`config.mk`:
```
export PLATFORM = asap7
export DESIGN_NAME = keypad_scanner
export DESIGN_NICKNAME = d
export VERILOG_FILES = /design/src/rtl/keypad_pkg.sv /design/src/rtl/keypad_debounce.sv /design/src/rtl/keypad_scanner.sv
export SDC_FILE = /design/constraint.sdc
export NUM_CORES = 1
export LEC_CHECK = 0
export BUFFER_PORTS_ARGS = -buffer_cell BUFx2_ASAP7_75t_R
export CAP_MARGIN = 40
export CORE_MARGIN = 1
export CORE_UTILIZATION = 30
export CORNER = WC
export CTS_CLUSTER_DIAMETER = 8
export DETAILED_ROUTE_END_ITERATION = 10
export PLACE_DENSITY_LB_ADDON = 0.1
export RECOVER_POWER = 50
export SLEW_MARGIN = 15
export SYNTH_ARGS = -nofsm -noshare
export SYNTH_HDL_FRONTEND = slang
export SYNTH_SLANG_ARGS = --single-unit
```
`constraint.sdc`:
```
# times in ps, capacitances in fF
create_clock -name hwclk -period 1130 [get_ports hwclk]
set_input_delay 169.5 -clock hwclk [delete_from_list [all_inputs] [get_ports hwclk]]
set_output_delay 169.5 -clock hwclk [all_outputs]
set_load 5 [all_outputs]
```
`src/rtl/keypad_pkg.sv`:
```
// Shared types, constants and the frame-image reduction for the 3x3 keypad scanner.
package keypad_pkg;

    localparam int NUM_ROWS = 3;
    localparam int NUM_COLS = 3;
    localparam int NUM_KEYS = NUM_ROWS * NUM_COLS;
    localparam int KEY_W    = 4;

    localparam logic [KEY_W-1:0] KEY_NONE  = 4'd0;
    localparam logic [KEY_W-1:0] KEY_MULTI = 4'd15;

    typedef enum logic {
        ST_IDLE = 1'b0,
        ST_HELD = 1'b1
    } key_state_t;

    // Bit r*NUM_COLS+c of the image is key r*NUM_COLS+c+1; any two bits collapse to MULTI.
    function automatic logic [KEY_W-1:0] image_to_code(input logic [NUM_KEYS-1:0] img);
        logic [KEY_W-1:0] code;
        int               hits;
        code = KEY_NONE;
        hits = 0;
        for (int i = 0; i < NUM_KEYS; i++) begin
            if (img[i]) begin
                hits = hits + 1;
                code = KEY_W'(i + 1);
            end
        end
        if (hits > 1) code = KEY_MULTI;
        return code;
    endfunction

endpackage

```
`src/rtl/keypad_debounce.sv`:
```
// Frame-rate debouncer: a frame code must repeat DEBOUNCE_FRAMES times in a row to be accepted.
module keypad_debounce
    import keypad_pkg::*;
#(
    parameter int DEBOUNCE_FRAMES = 8
) (
    input  logic             hwclk,
    input  logic             reset,
    input  logic             frame_done,
    input  logic [KEY_W-1:0] frame_code,
    output logic [KEY_W-1:0] accepted_code,
    output logic             accept
);

    localparam int               CW      = $clog2(DEBOUNCE_FRAMES + 1);
    localparam logic [CW-1:0]    CNT_MAX = CW'(DEBOUNCE_FRAMES);

    logic [KEY_W-1:0] candidate;
    logic [CW-1:0]    count;
    logic [CW-1:0]    count_n;

    always_comb begin
        count_n = CW'(1);
        if (frame_code == candidate) begin
            count_n = (count == CNT_MAX) ? count : count + CW'(1);
        end
    end

    // Accept stays asserted on every stable frame once saturated; the FSM treats repeats idempotently.
    assign accept        = frame_done && (count_n == CNT_MAX) && (frame_code != KEY_MULTI);
    assign accepted_code = frame_code;

    always_ff @(posedge hwclk) begin
        if (reset) begin
            candidate <= KEY_NONE;
            count     <= '0;
        end else if (frame_done) begin
            candidate <= frame_code;
            count     <= count_n;
        end
    end

endmodule

```
`src/rtl/keypad_scanner.sv`:
```
// 3x3 row-scanned keypad with debounce and press strobe; define KEYPAD_REPEAT_EN for auto-repeat.
module keypad_scanner
    import keypad_pkg::*;
#(
    parameter int SCAN_DIV        = 12000,
    parameter int DEBOUNCE_FRAMES = 8,
    parameter int REPEAT_FRAMES   = 150
) (
    input  logic             hwclk,
    input  logic             reset,
    output logic             keypad_r1,
    output logic             keypad_r2,
    output logic             keypad_r3,
    input  logic             keypad_c1,
    input  logic             keypad_c2,
    input  logic             keypad_c3,
    output logic [KEY_W-1:0] button,
    output logic             bstate,
    output logic             held,
    output key_state_t       fsm_state
);

    localparam int            DW       = (SCAN_DIV > 1) ? $clog2(SCAN_DIV) : 1;
    localparam logic [DW-1:0] DIV_LAST = DW'(SCAN_DIV - 1);

    // The two-flop synchronizer lags by two cycles, so a dwell shorter than 3 samples the previous row.
    if (SCAN_DIV < 3 || DEBOUNCE_FRAMES < 1 || REPEAT_FRAMES < 1) begin : g_param_range_invalid
    end

    logic [NUM_COLS-1:0] col_meta;
    logic [NUM_COLS-1:0] col_sync;
    logic [DW-1:0]       div_cnt;
    logic [1:0]          row_idx;
    logic [NUM_KEYS-1:0] image;
    logic [NUM_KEYS-1:0] frame_img;
    logic                dwell_end;
    logic                frame_done;
    logic [KEY_W-1:0]    frame_code;
    logic [KEY_W-1:0]    accepted_code;
    logic                accept;
    key_state_t          state;
    key_state_t          state_n;
    logic [KEY_W-1:0]    button_n;
    logic                bstate_n;

    always_ff @(posedge hwclk) begin
        if (reset) begin
            col_meta <= '1;
            col_sync <= '1;
        end else begin
            col_meta <= {keypad_c3, keypad_c2, keypad_c1};
            col_sync <= col_meta;
        end
    end

    assign dwell_end  = (div_cnt == DIV_LAST);
    assign frame_done = dwell_end && (row_idx == 2'(NUM_ROWS - 1));

    // Image with the active row's pressed bits merged in, so frame end sees row 3 immediately.
    always_comb begin
        frame_img = image;
        for (int r = 0; r < NUM_ROWS; r++) begin
            if (row_idx == 2'(r)) frame_img[r*NUM_COLS +: NUM_COLS] = ~col_sync;
        end
    end

    assign frame_code = image_to_code(frame_img);

    always_ff @(posedge hwclk) begin
        if (reset) begin
            div_cnt <= '0;
            row_idx <= 2'd0;
            image   <= '0;
        end else if (dwell_end) begin
            div_cnt <= '0;
            row_idx <= frame_done ? 2'd0 : row_idx + 2'd1;
            image   <= frame_img;
        end else begin
            div_cnt <= div_cnt + DW'(1);
        end
    end

    assign keypad_r1 = (row_idx != 2'd0);
    assign keypad_r2 = (row_idx != 2'd1);
    assign keypad_r3 = (row_idx != 2'd2);

    keypad_debounce #(
        .DEBOUNCE_FRAMES(DEBOUNCE_FRAMES)
    ) u_debounce (
        .hwclk        (hwclk),
        .reset        (reset),
        .frame_done   (frame_done),
        .frame_code   (frame_code),
        .accepted_code(accepted_code),
        .accept       (accept)
    );

`ifdef KEYPAD_REPEAT_EN
    localparam int            RW       = (REPEAT_FRAMES > 1) ? $clog2(REPEAT_FRAMES) : 1;
    localparam logic [RW-1:0] REP_LAST = RW'(REPEAT_FRAMES - 1);
    logic [RW-1:0] rep_cnt;
    logic [RW-1:0] rep_cnt_n;
`endif

    always_comb begin
        state_n  = state;
        button_n = button;
        bstate_n = 1'b0;
`ifdef KEYPAD_REPEAT_EN
        rep_cnt_n = rep_cnt;
`endif
        case (state)
            ST_IDLE: begin
                if (accept && accepted_code != KEY_NONE) begin
                    state_n  = ST_HELD;
                    button_n = accepted_code;
                    bstate_n = 1'b1;
                end
            end
            ST_HELD: begin
                // A different key accepted while held is ignored until a release returns to IDLE.
                if (accept && accepted_code == KEY_NONE) begin
                    state_n = ST_IDLE;
`ifdef KEYPAD_REPEAT_EN
                    rep_cnt_n = '0;
`endif
                end
`ifdef KEYPAD_REPEAT_EN
                else if (frame_done) begin
                    if (frame_code != button) begin
                        rep_cnt_n = '0;
                    end else if (rep_cnt == REP_LAST) begin
                        rep_cnt_n = '0;
                        bstate_n  = 1'b1;
                    end else begin
                        rep_cnt_n = rep_cnt + RW'(1);
                    end
                end
`endif
            end
            default: state_n = ST_IDLE;
        endcase
    end

    always_ff @(posedge hwclk) begin
        if (reset) begin
            state  <= ST_IDLE;
            button <= KEY_NONE;
            bstate <= 1'b0;
            held   <= 1'b0;
`ifdef KEYPAD_REPEAT_EN
            rep_cnt <= '0;
`endif
        end else begin
            state  <= state_n;
            button <= button_n;
            bstate <= bstate_n;
            held   <= (state_n == ST_HELD);
`ifdef KEYPAD_REPEAT_EN
            rep_cnt <= rep_cnt_n;
`endif
        end
    end

    assign fsm_state = state;

endmodule
```
After elaboration in Yosys (flattened, before gate mapping):

Index checks and enable logic that the tools add are counted.

* register bits: 45
* bits of input ports: 5
* output and inout bits: 10
* word-level logic and storage cells: 73

* add/sub/neg operators: 11
* magnitude comparators: 1
* equal/unequal tests: 9
* mux-type cells: 28
* bitwise operators: 2
* reductions and logical operators: 12

Operators with widths (number)
* adder 32 x 2 -> 32 bit, second input constant: 8
* two-way mux 32 bit: 8
* two-way mux 4 bit: 11
* greater-than comparator 32 x 2 -> 1 bit, second input constant: 1
* adder 14 x 1 -> 14 bit, second input constant: 1
* equality test 14 bit, second input constant: 1
* two-way mux 3 bit: 3
* equality test 4 bit, second input constant: 2
* logical AND 1 bit: 5
* adder 4 x 1 -> 4 bit, second input constant: 1
* equality test 4 bit: 1
* zero test 4 bit: 1
* two-way mux 1 bit: 4
* inequality test 4 bit, second input constant: 1
* nonzero test 4 bit: 1
* OR reduction 2 bit: 2
* inverter 3 bit: 1
* adder 2 x 1 -> 2 bit, second input constant: 1
* equality test 2 x 1 -> 1 bit, second input constant: 1
* equality test 2 bit, second input constant: 1
* zero test 2 bit: 1
* two-way mux 2 bit: 1
* inequality test 2 x 1 -> 1 bit, second input constant: 1
* inequality test 2 bit, second input constant: 1
* 4 further kinds: 4

Longest topological paths before layout:

Gate-level depths: netlist of the first run.

* word-level depth: 29
* gate-level depth with buffers: 14
* gate-level depth less buffers: 12

Hierarchy:

From an unflattened synthesis of the first run, not the netlist that was laid out.

* cell total of the unflattened synthesis: 285
* area, all modules: 36.086 um^2

Modules (own cells, without submodules)
* keypad_scanner: instances 1, cells each 227, area each 28.766 um^2, sequential area each 10.789 um^2
* keypad_debounce: instances 1, cells each 58, area each 7.319 um^2, sequential area each 2.333 um^2

Worst setup path before layout of the first run:

OpenSTA, ideal clock, no wires.

* path kind: flip-flop to flip-flop
* start: register row_idx[1]
* end: register button[1]
* setup time: 9.2 ps
* arrival: 756.0 ps
* data required time: 1120.8 ps
* path slack: 364.9 ps
* cell stages (with the launch flop): 15
* path buffers: 2
* clock period less this slack: 765.1 ps
* cells stage by stage: DFFHQNx1 > AND2x4 > INVx5 > AND2x4 > OR3x1 > OR3x1 > BUFx6f > AND3x1 > OR5x1 > AO21x1 > AO22x2 > BUFx6f > OR5x1 > AND2x2 > OA21x2

* cells in the longest elaborated chain, start to end: 28
* elaborated cells between the ends (all ways): 44
* classes of those cells: add/sub (8); order compare (1); eq/ne (5); mux (23); reduce/logical (7)

Ends and longest elaborated chain
* start: declaration: RTL line keypad_scanner.sv:33 `logic [1:0] row_idx;`
* start signal: assignment: RTL line keypad_scanner.sv:76 `row_idx <= frame_done ? 2'd0 : row_idx + 2'd1;`
* zero test 2 bit: RTL line keypad_scanner.sv:63 `if (row_idx == 2'(r)) frame_img[r*NUM_COLS +: NUM_COLS] = ~col_sync;`
* two-way mux 3 bit: RTL line keypad_scanner.sv:63
* two-way mux 1 bit: RTL line keypad_pkg.sv:24 `if (img[i]) begin`
* adder 32 x 2 -> 32 bit: RTL line keypad_pkg.sv:25 `hits = hits + 1;`
* two-way mux 32 bit: RTL line keypad_pkg.sv:24
* adder 32 x 2 -> 32 bit: RTL line keypad_pkg.sv:25
* two-way mux 32 bit: RTL line keypad_pkg.sv:24
* adder 32 x 2 -> 32 bit: RTL line keypad_pkg.sv:25
* (+11 left out)
* greater-than comparator 32 x 2 -> 1 bit: RTL line keypad_pkg.sv:29 `if (hits > 1) code = KEY_MULTI;`
* two-way mux 4 bit: RTL line keypad_pkg.sv:29
* equality test 4 bit: RTL line keypad_debounce.sv:24 `if (frame_code == candidate) begin`
* two-way mux 4 bit: RTL line keypad_debounce.sv:24
* equality test 4 bit: RTL line keypad_debounce.sv:30 `assign accept = frame_done && (count_n == CNT_MAX) && (frame_code != KEY_MULTI);`
* logical AND 1 bit (2 in series): RTL line keypad_debounce.sv:30
* logical AND 1 bit: RTL line keypad_scanner.sv:114 `if (accept && accepted_code != KEY_NONE) begin`
* AND reduction 2 bit (no source line)
* end signal: assignment: RTL line keypad_scanner.sv:156 `button <= button_n;`
* end: declaration: RTL line keypad_scanner.sv:17 `output logic [KEY_W-1:0] button,`

Several ways; a longest one is shown, not always the timed one.
A chain may end at the register's enable or synchronous reset.

Worst setup path in the final report of the first run:

Ends and elaborated chain as after synthesis.

==> results of run 1 <==
-- power breakdown --
part,total (uW),internal [uW],switching (uW),leakage [uW]
combinational,7.09,2.93,3.68,0.482
sequential,37.9,37.2,0.497,0.118
clock,20.9,7.73,13.2,0.0120
total,65.9,47.9,17.3,0.613
-- state kept, by name, summed over array words and instances, names as in the netlist --
register and count:
div_cnt 14, image 9, button 4, u_debounce.candidate 4, u_debounce.count 4, col_meta 3, col_sync 3, row_idx 2
bstate 1, fsm_state 1
-- per-layer routing --
| metal | part of all wire (%) | global-route usage [%] |
|---|---|---|
| M6 | 0 | 0 |
| M3 | 49 | 11.00 |
| M4 | 5.1 | 1.841 |
| M5 | 1.5 | 1.140 |
| M2 | 45 | 12.95 |
| M7 | 0 | 0 |
-- per-stage QoR --
| step | util, % | total power, uW |
|---|---|---|
| 6_report | 32.25 | 65.86 |
| 5_1_grt | 32.25 | 68.18 |
| 4_1_cts | 32.25 | 66.82 |
| 3_5_place_dp | 31.72 | 46.60 |
| 3_3_place_gp | 31.72 | 46.61 |
| 2_1_floorplan | - | 46.26 |
-- kinds of logic (layout without fill, tap and decap cells) --
group	after synthesis	after routing	synth area share, %
AND/OR/NAND/NOR	172	172	36.73
AO/OA/AOI/OAI	87	87	23.32
buffers and inverters	58	56	8.311
flip-flops	45	45	30.16
XOR/XNOR	4	4	1.475
-- cells in the final DEF, fill, tap and decap left out, types with 3 or more instances in the layout --
cell type and instances:
AND2x2 19, AND3x1 34, AND4x1 5, AO21x1 19
AOI211x1 3, AOI21x1 10, BUFx2 19, BUFx4 5
DFFHQNx1 45, INVx1 27, NAND2x1 35, NAND3x1 5
NOR2x1 18, OA211x2 19, OA21x2 17, OAI21x1 5
OR2x2 14, OR3x1 23, OR4x1 8, OR5x1 7
XOR2x2 3
-- synthesized netlist by cell type (all sizes together) --
cell type | number | area (um2)
NAND3 | 5 | 0.8019
AOI22 | 2 | 0.2916
AND3 | 34 | 2.974
AOI211 | 3 | 0.5249
AND5 | 2 | 0.2333
OA21 | 17 | 1.735
NOR2 | 18 | 1.575
XOR2 | 3 | 0.4811
AO21 | 21 | 1.866
OR3 | 23 | 2.012
NAND2 | 35 | 3.062
DFFHQN | 45 | 13.12
XNOR2 | 1 | 0.1604
OA211 | 19 | 2.216
AO22 | 2 | 0.2770
AO222 | 1 | 0.1750
AO221 | 2 | 0.2916
AOI221 | 2 | 0.4082
AO31 | 2 | 0.4666
OAI21 | 5 | 0.5832
AND4 | 5 | 0.5103
OAI22 | 1 | 0.1458
BUF | 28 | 2.216
AOI21 | 10 | 1.166
OR2 | 14 | 1.225
AND2 | 21 | 1.954
OR5 | 7 | 0.8165
INV | 30 | 1.400
OR4 | 8 | 0.8165
-- final cells by class --
cell class / count / area [um2] / share of cell area (%)
Tap cell: 88 / 2.566 / 5.587
Inverter: 30 / 1.400 / 3.048
Multi-Input combinational cell: 263 / 26.77 / 58.29
Clock buffer: 6 / 0.5832 / 1.270
Timing Repair Buffer: 18 / 1.312 / 2.857
Clock inverter: 2 / 0.1750 / 0.3810
Sequential cell: 45 / 13.12 / 28.57
-- final timing paths --
kind / start / to / slack (ps) / cells after the start
max: row_idx[1] / button[1] / 240 / 12
min reg2reg: col_meta[0] / col_sync[0] / 62 / 1
max reg2reg: row_idx[1] / button[1] / 240 / 12
min: col_meta[0] / col_sync[0] / 62 / 1
==> flow_metrics.tcl, run 1 <==
set metrics [dict create \
    status "complete, no violations" \
    syn_nets 371 \
    worst_path_max_delay_cell "DFFHQNx1" \
    p_per_area_nw_per_um2 1434 \
    clk_pin_slew_ps 43 \
    wl_per_cell_um 1.912 \
    grt_setup_unrepaired "no" \
    synth-seq-cells 45 \
    grt.total_usage_pct 5.560 \
    arrival_ps 975 \
    dpl_cell_area_um2 45.17 \
    vias_per_cell 6.834 \
    io_buffers 14 \
    tritoncts "done" \
    min_path_type "reg2reg" \
    die-area_um2 197.2 \
    fillers 697 \
    grt_pass1_vias 2780 \
    clock-sinks 45 \
    top_level_ports 15 \
    syn_inst 366 \
    crit_type "reg2reg" \
    num_antenna_cells 0 \
    setup_viol 0 \
    finalWorstSetupSlack_ps 240.4 \
    ctsLongestPathBuffers 2 \
    layout.cells.non_filler 452 \
    post-route-period-util_pct 78.73 \
    layout.nets 368 \
    clk_latency_ps 86 \
    worst_slew_pin_slew_ps 161.9 \
    wl_um 864 \
    rows 44 \
    overflow 0 \
    synth.distinct_cells 36 \
    dp_hpwl_um 663.8 \
    path_cells "BUFx2 -> AO21x1 -> NAND2x1 -> AND3x1 -> OR3x1 -> AOI221x1 -> OR5x1 -> AO21x1 -> AO22x2 -> OR5x1 -> AND2x2 -> OA21x2" \
    wl_m2_um 385 \
    path_buf_inv 1 \
    drive_above_1_share_pct 30.22 \
    whs_ps 61.70 \
    final_antenna_net_count 0 \
    drt_iter0_drc 50 \
    drc 0 \
    critical_path.startpoint_type "register" \
    fmax_mhz 1124 \
    postCtsSetupBuffers 0 \
    gp_congestion 0.5348 \
    finalSetupTns_ps 0 \
    slowest_delay_ps 134 \
    maxSlewViolCount 0 \
    start_util_pct 30.55 \
    core-area_um2 142.4 \
    post-place-ws_ps 245.3 \
    max_slew_margin_pct 49.40 \
    crit_fanout 14 \
    num_vias 3089 \
    crit_family "simple AND/OR/NAND/NOR gates" \
    fin_area_um2 45.93 \
    cts_hold_buf 0 \
    area_growth_pct 5.562 \
    max_cap_violations 0 \
    dr.pass1.iters 3 \
    cts-buffers-inserted 5 \
    finClkSkew_ps 6.014 \
    cts-root-buf "BUFx4" \
    period_needed_ps 889.6 \
    die_w_um 14.04 \
    vdd.ir_drop.worst_v 0.0004219 \
    grt_max_degree 20 \
    required_ps 1216 \
    wl_m3_um 420 \
    post_cts_resized 0 \
    p_leak_uw 0.6128 \
    dr_wl_m4_um 44 \
    fp.dieH_um 14.04 \
    synth_warnings 1 \
    hold_viol_final 0 \
    htreeDepth 2 \
    seq_area_frac_synth_pct 30.16 \
    syn_area_um2 43.51 \
    dpl.cell_count 444 \
    crit_path_end_kind "register" \
    grt_pass1_wl_um 1382 \
    avgSynthCellArea_um2 0.1189 \
]
Power figures use the tool's default switching activity.
==> run 2: changes to the inputs <==
- clock period: 1130 -> 715 ps (I/O delays scaled with it)
==> run 2 against run 1 <==
The flow now finishes with violations (negative setup slack). Clock-buffer cell count stayed put. Setup slack got worse by 250 ps. First-iteration DRC count is 18% higher. Utilization increased by 3.1 points. Die area stayed put. Critical path depth did not move. Critical endpoint is now button[0]. Highest routed layer unchanged.
==> flow_metrics.tcl, run 2 (synthesis results as in run 1) <==
set metrics [dict create \
    status "finished with violations" \
    failed_checks "negative setup slack" \
    p_per_area_nw_per_um2 2107 \
    maxSlewViolCount 0 \
    drive_above_1_share_pct 39.71 \
    dr.pass1.iters 3 \
    area_growth_pct 15.58 \
    min_path_type "in2reg" \
    grt_pass1_vias 3030 \
    regMostFlops "div_cnt" \
    drc 0 \
    tritoncts "done" \
    rows 44 \
    cts-buffers-inserted 5 \
    wl_per_cell_um 1.814 \
    finClkSkew_ps 7.940 \
    power_switching_uw 28.11 \
    largest_registers "div_cnt (14), image (9)" \
    fp.dieH_um 14.04 \
    crit_type "reg2reg" \
    core-area_um2 142.4 \
    ctsLongestPathBuffers 2 \
    seqPwrFrac_pct 56.2 \
    worst_path_max_delay_cell "DFFHQNx1" \
    grt_setup_unrepaired "yes" \
    wl_um 918 \
    whs_ps 53.61 \
    fillers 725 \
    num_vias 3299 \
    htreeDepth 2 \
    dpl.cell_count 496 \
    layout.cells.non_filler 506 \
    vias_per_cell 6.520 \
    dp_hpwl_um 724.5 \
    largest_reg_flops 14 \
    die_w_um 14.04 \
    layout.nets 422 \
    grt.total_usage_pct 5.910 \
    finalWorstSetupSlack_ps -12.75 \
    post-route-period-util_pct 101.8 \
    reg2reg_from "row_idx[0]" \
    final_antenna_net_count 0 \
    layout_commonest_cell "BUFx2" \
    final_cell_mix "65 x BUFx2, 45 x DFFHQNx1, 35 x NAND2x1" \
    crit_end "button[0]" \
    max_slew_margin_pct 58.13 \
    setup_viol 7 \
    worst_slew_pin_slew_ps 134.0 \
    cts-root-buf "BUFx4" \
    io_buffers 14 \
    cts_hold_buf 0 \
    start_util_pct 30.55 \
    crit_fanout 7 \
    path_cells "BUFx6f -> AO21x1 -> AND2x2 -> OA21x2 -> OR3x2 -> AND3x1 -> OR5x1 -> AO21x1 -> AO22x2 -> OR5x1 -> OA211x2 -> AO21x2" \
    top_level_ports 15 \
    gp_congestion 0.5468 \
    overflow 0 \
    crit_path_end_kind "register" \
    p_leak_uw 0.7202 \
    clk_latency_ps 87 \
    clock-sinks 45 \
    drt_iter0_drc 59 \
    hold_viol_final 0 \
    die-area_um2 197.2 \
    vdd.ir_drop.worst_v 0.0007038 \
    max_cap_violations 0 \
    reg2regPathDepth 12 \
    swShare_pct 26.53 \
    fmax_mhz 1374 \
    critical_path.startpoint_type "register" \
    arrival_ps 817 \
    grt_pass1_wl_um 1464 \
    finalSetupTns_ps -69.97 \
    clk_pin_slew_ps 45 \
    reg2reg_to "button[0]" \
    p_int_uw 77.14 \
    pwr-share-clk_pct 31.5 \
    required_ps 804 \
    num_antenna_cells 0 \
    crit_path_start "row_idx[0]" \
    reg2reg_setup_slack_ps -13 \
    period_needed_ps 727.8 \
    grt_max_degree 20 \
    combPwrFrac_pct 12.3 \
    slowest_delay_ps 107 \
]
## run 2: cell count changes in the layout (fill, tap and decap cells not counted)
cell	before	now
BUFx2	19	65
OR3x2	0	1
OR3x1	23	22
BUFx3	0	5
BUFx6f	0	3
AND3x1	34	33
AND3x4	0	1
## run 2: how the worst min path moves through the flow
stage | endpoint | slack (ps) | cells past startpoint | from
6_report | col_meta[1] | 54 | 2 | keypad_c2
2_1_floorplan | col_sync[0] | 67 | 1 | col_meta[0]
3_5_place_dp | col_sync[2] | 68 | 1 | col_meta[2]
5_1_grt | col_meta[1] | 47 | 2 | keypad_c2
3_3_place_gp | col_sync[1] | 67 | 1 | col_meta[1]
4_1_cts | col_meta[1] | 50 | 2 | keypad_c2
## run 2: metrics by stage
step                      utilization [%]  worst slack (ps)  total power [uW]  area (um2)
after floorplan                         -            -47.57             72.75       43.51
after global placement              34.58            -23.22             75.02       49.25
after detailed placement            34.58            -35.47             74.98       49.25
after CTS                           35.24            -17.30             107.2       50.18
after global routing                35.31            -34.38             109.6       50.29
final                               35.31            -12.75             106.0       50.29
## run 2: worst max-delay path: cells and delay by family (launching register included)
kind	cells	cell delay, ps
compound gates	6	257
buf+inv	1	43
flops	1	107
simple gates	5	320
## run 2: what timing repair did
action / 4_1_cts / 5_1_grt
setup buffers: 2 / 0
gates cloned: 0 / 0
setup endpoints to repair: 9 / 9
resized for setup: 2 / 1
pin swaps: 7 / 2
## run 2: power by group through the flow
stage	clock (uW)	sequential [uW]	combinational, uW
6_report	33.4	59.5	13.0
3_3_place_gp	0	62.1	13.0
4_1_cts	34.6	59.5	13.1
2_1_floorplan	0	62.0	10.8
3_5_place_dp	0	62.1	12.9
5_1_grt	36.2	59.6	13.8
## run 2: metal layers
layer / up-vias / track usage [%] / routed length [um] / part of all wire [%]
M1: 1383 / - / - / -
M2: 1802 / 14.15 / 416 / 45
M3: 102 / 11.44 / 441 / 48
M4: 12 / 1.700 / 46 / 5.0
M5: 0 / 1.394 / 14 / 1.5
M6: 0 / 0 / 0 / 0
M7: - / 0 / 0 / 0
## run 2: area by class of cell
class / instances / area [um2] / share of cell area, %
multi-input combinational: 263 / 26.90 / 53.49
timing repair buffer: 72 / 5.540 / 11.02
clock buffer: 6 / 0.5832 / 1.160
sequential: 45 / 13.12 / 26.09
tap: 88 / 2.566 / 5.103
clock inverter: 2 / 0.1750 / 0.3479
inverter: 30 / 1.400 / 2.783
==> run 3: changes to the inputs <==
- clock period: 715 -> 830 ps (I/O delays scaled with it)
==> run 3 against run 2 <==
The flow now finishes without violations. Clock power decreased by 12%. Utilization decreased by 2.3 points. Clock skew decreased by 0.33 ps. Worst hold slack improved by 11 ps. First-iteration DRC count increased by 34%. Critical endpoint is now button[1]. Global-route usage decreased by 0.24 points. Largest cell class unchanged. Maximum frequency decreased by 6.9%. Via count decreased by 6.5%. Non-clock buffer count decreased by 43. Total power decreased by 15%. Flip-flop and latch count unchanged. Wire length decreased by 3.6%.
==> flow_metrics.tcl, run 3 (synthesis results as in run 1) <==
set metrics [dict create \
    status "complete, no violations" \
    htreeDepth 2 \
    reg2reg_setup_slack_ps 48 \
    top_level_ports 15 \
    reg2regPathDepth 13 \
    crit_path_end_kind "register" \
    num_vias 3085 \
    grt_pass1_vias 2847 \
    hold_viol_final 0 \
    layout.nets 379 \
    dr.pass1.iters 3 \
    die_w_um 14.04 \
    grt.total_usage_pct 5.668 \
    io_buffers 14 \
    tritoncts "done" \
    clk_latency_ps 88 \
    p_leak_uw 0.6331 \
    grt_pass1_wl_um 1409 \
    maxSlewViolCount 0 \
    slowest_delay_ps 125 \
    arrival_ps 868 \
    vdd.ir_drop.worst_v 0.0006383 \
    p_per_area_nw_per_um2 1925 \
    vias_per_cell 6.663 \
    reg2reg_to "button[1]" \
    drive_above_1_share_pct 32.53 \
    period_needed_ps 781.7 \
    critical_path.startpoint_type "register" \
    core-area_um2 142.4 \
    layout_commonest_cell "DFFHQNx1" \
    start_util_pct 30.55 \
    multiInputGateArea_um2 26.78 \
    regMostFlops "div_cnt" \
    final_cell_mix "45 x DFFHQNx1, 35 x NAND2x1, 34 x AND3x1" \
    whs_ps 64.53 \
    crit_fanout 10 \
    clk_pin_slew_ps 46 \
    crit_family "simple AND/OR/NAND/NOR gates" \
    gp_congestion 0.5373 \
    area_growth_pct 8.042 \
    die-area_um2 197.2 \
    worstHoldStart "keypad_c2" \
    whs_path_depth 2 \
    setup_viol 0 \
    clock-sinks 45 \
    num_antenna_cells 0 \
    rows 44 \
    cts_hold_buf 0 \
    wl_m3_um 429 \
    hold_end "col_meta[1]" \
    min_path_type "in2reg" \
    cts-buffers-inserted 5 \
    final_antenna_net_count 0 \
    worst_path_max_delay_cell "DFFHQNx1" \
    max_slew_margin_pct 48.77 \
    wl_per_cell_um 1.911 \
    worst_slew_pin_slew_ps 163.9 \
    grt_setup_unrepaired "no" \
    wl_m2_um 396 \
    wl_um 885 \
    overflow 0 \
    fillers 684 \
    ctsLongestPathBuffers 2 \
    drc 0 \
    dr_wl_m4_um 43 \
    required_ps 916 \
    max_cap_violations 0 \
    post-route-period-util_pct 94.18 \
    reg2reg_from "row_idx[0]" \
    path_cells "AND2x4 -> INVx5 -> AND2x4 -> OR3x1 -> BUFx2 -> OAI21x1 -> AOI221x1 -> OR5x1 -> AO21x1 -> AO22x2 -> OR5x1 -> AND2x2 -> OA21x2" \
    drt_iter0_drc 79 \
    largest_registers "div_cnt (14), image (9)" \
    finalSetupTns_ps 0 \
    finClkSkew_ps 7.609 \
    grt_max_degree 20 \
    fp.dieH_um 14.04 \
    largest_reg_flops 14 \
    crit_type "reg2reg" \
    fmax_mhz 1279 \
    dp_hpwl_um 688.5 \
    cts-root-buf "BUFx4" \
    path_buf_inv 2 \
    ff_latch_area_um2 13.12 \
]
## run 3: cell count changes in the layout (fill, tap and decap cells not counted), sizes merged
| cell | change |
|---|---|
| BUF | -44 |
| CKINVDC | +1 |
## run 3: routing by layer
metal	part of all wire [%]	vias up	global-route usage (%)
M6	0	0	0
M4	4.9	12	1.679
M2	45	1687	13.14
M5	1.7	0	1.563
M3	48	89	11.13
M7	0	-	0
M1	-	1297	-
## run 3: power by group
group	internal (uW)	total [uW]	switching [uW]
combinational	4.11	9.70	5.09
sequential	50.7	51.4	0.605
clock	10.5	29.4	18.9
## run 3: repair_timing
| item | CTS | global route |
|---|---|---|
| endpoints found under the setup margin | 0 | 4 |
| resized for setup | 0 | 1 |
| setup buffers | 0 | 0 |
## run 3: cell type report
| type | count | area share (%) |
|---|---|---|
| multi-input cells | 263 | 56.98 |
| flip-flops and latches | 45 | 27.92 |
| well taps | 88 | 5.459 |
| repair buffers | 29 | 4.498 |
| inverters | 30 | 2.978 |
| clock buffers | 5 | 1.086 |
| clock inverters | 3 | 1.086 |
## run 3: per-stage QoR
stage | cell area [um2] | setup WS (ps) | util [%] | cells | total power (uW)
finish | 47.01 | 48.35 | 33.01 | 463 | 90.47
CTS | 46.99 | 18.88 | 33.00 | 463 | 91.63
global placement | 45.97 | 35.95 | 32.28 | 455 | 63.38
floorplan | 43.51 | 64.86 | - | 366 | 62.75
global route | 47.01 | 23.80 | 33.01 | 463 | 93.88
detailed placement | 45.97 | 22.42 | 32.28 | 455 | 63.37
## run 3: worst max path at each step
stage,from,endpoint,slack (ps),cells past startpoint
CTS,row_idx[1],button[1],19,11
global placement,row_idx[1],button[1],36,11
finish,row_idx[0],button[1],48,13
global route,row_idx[0],button[3],24,13
floorplan,row_idx[1],button[1],65,14
detailed placement,row_idx[1],button[1],22,11
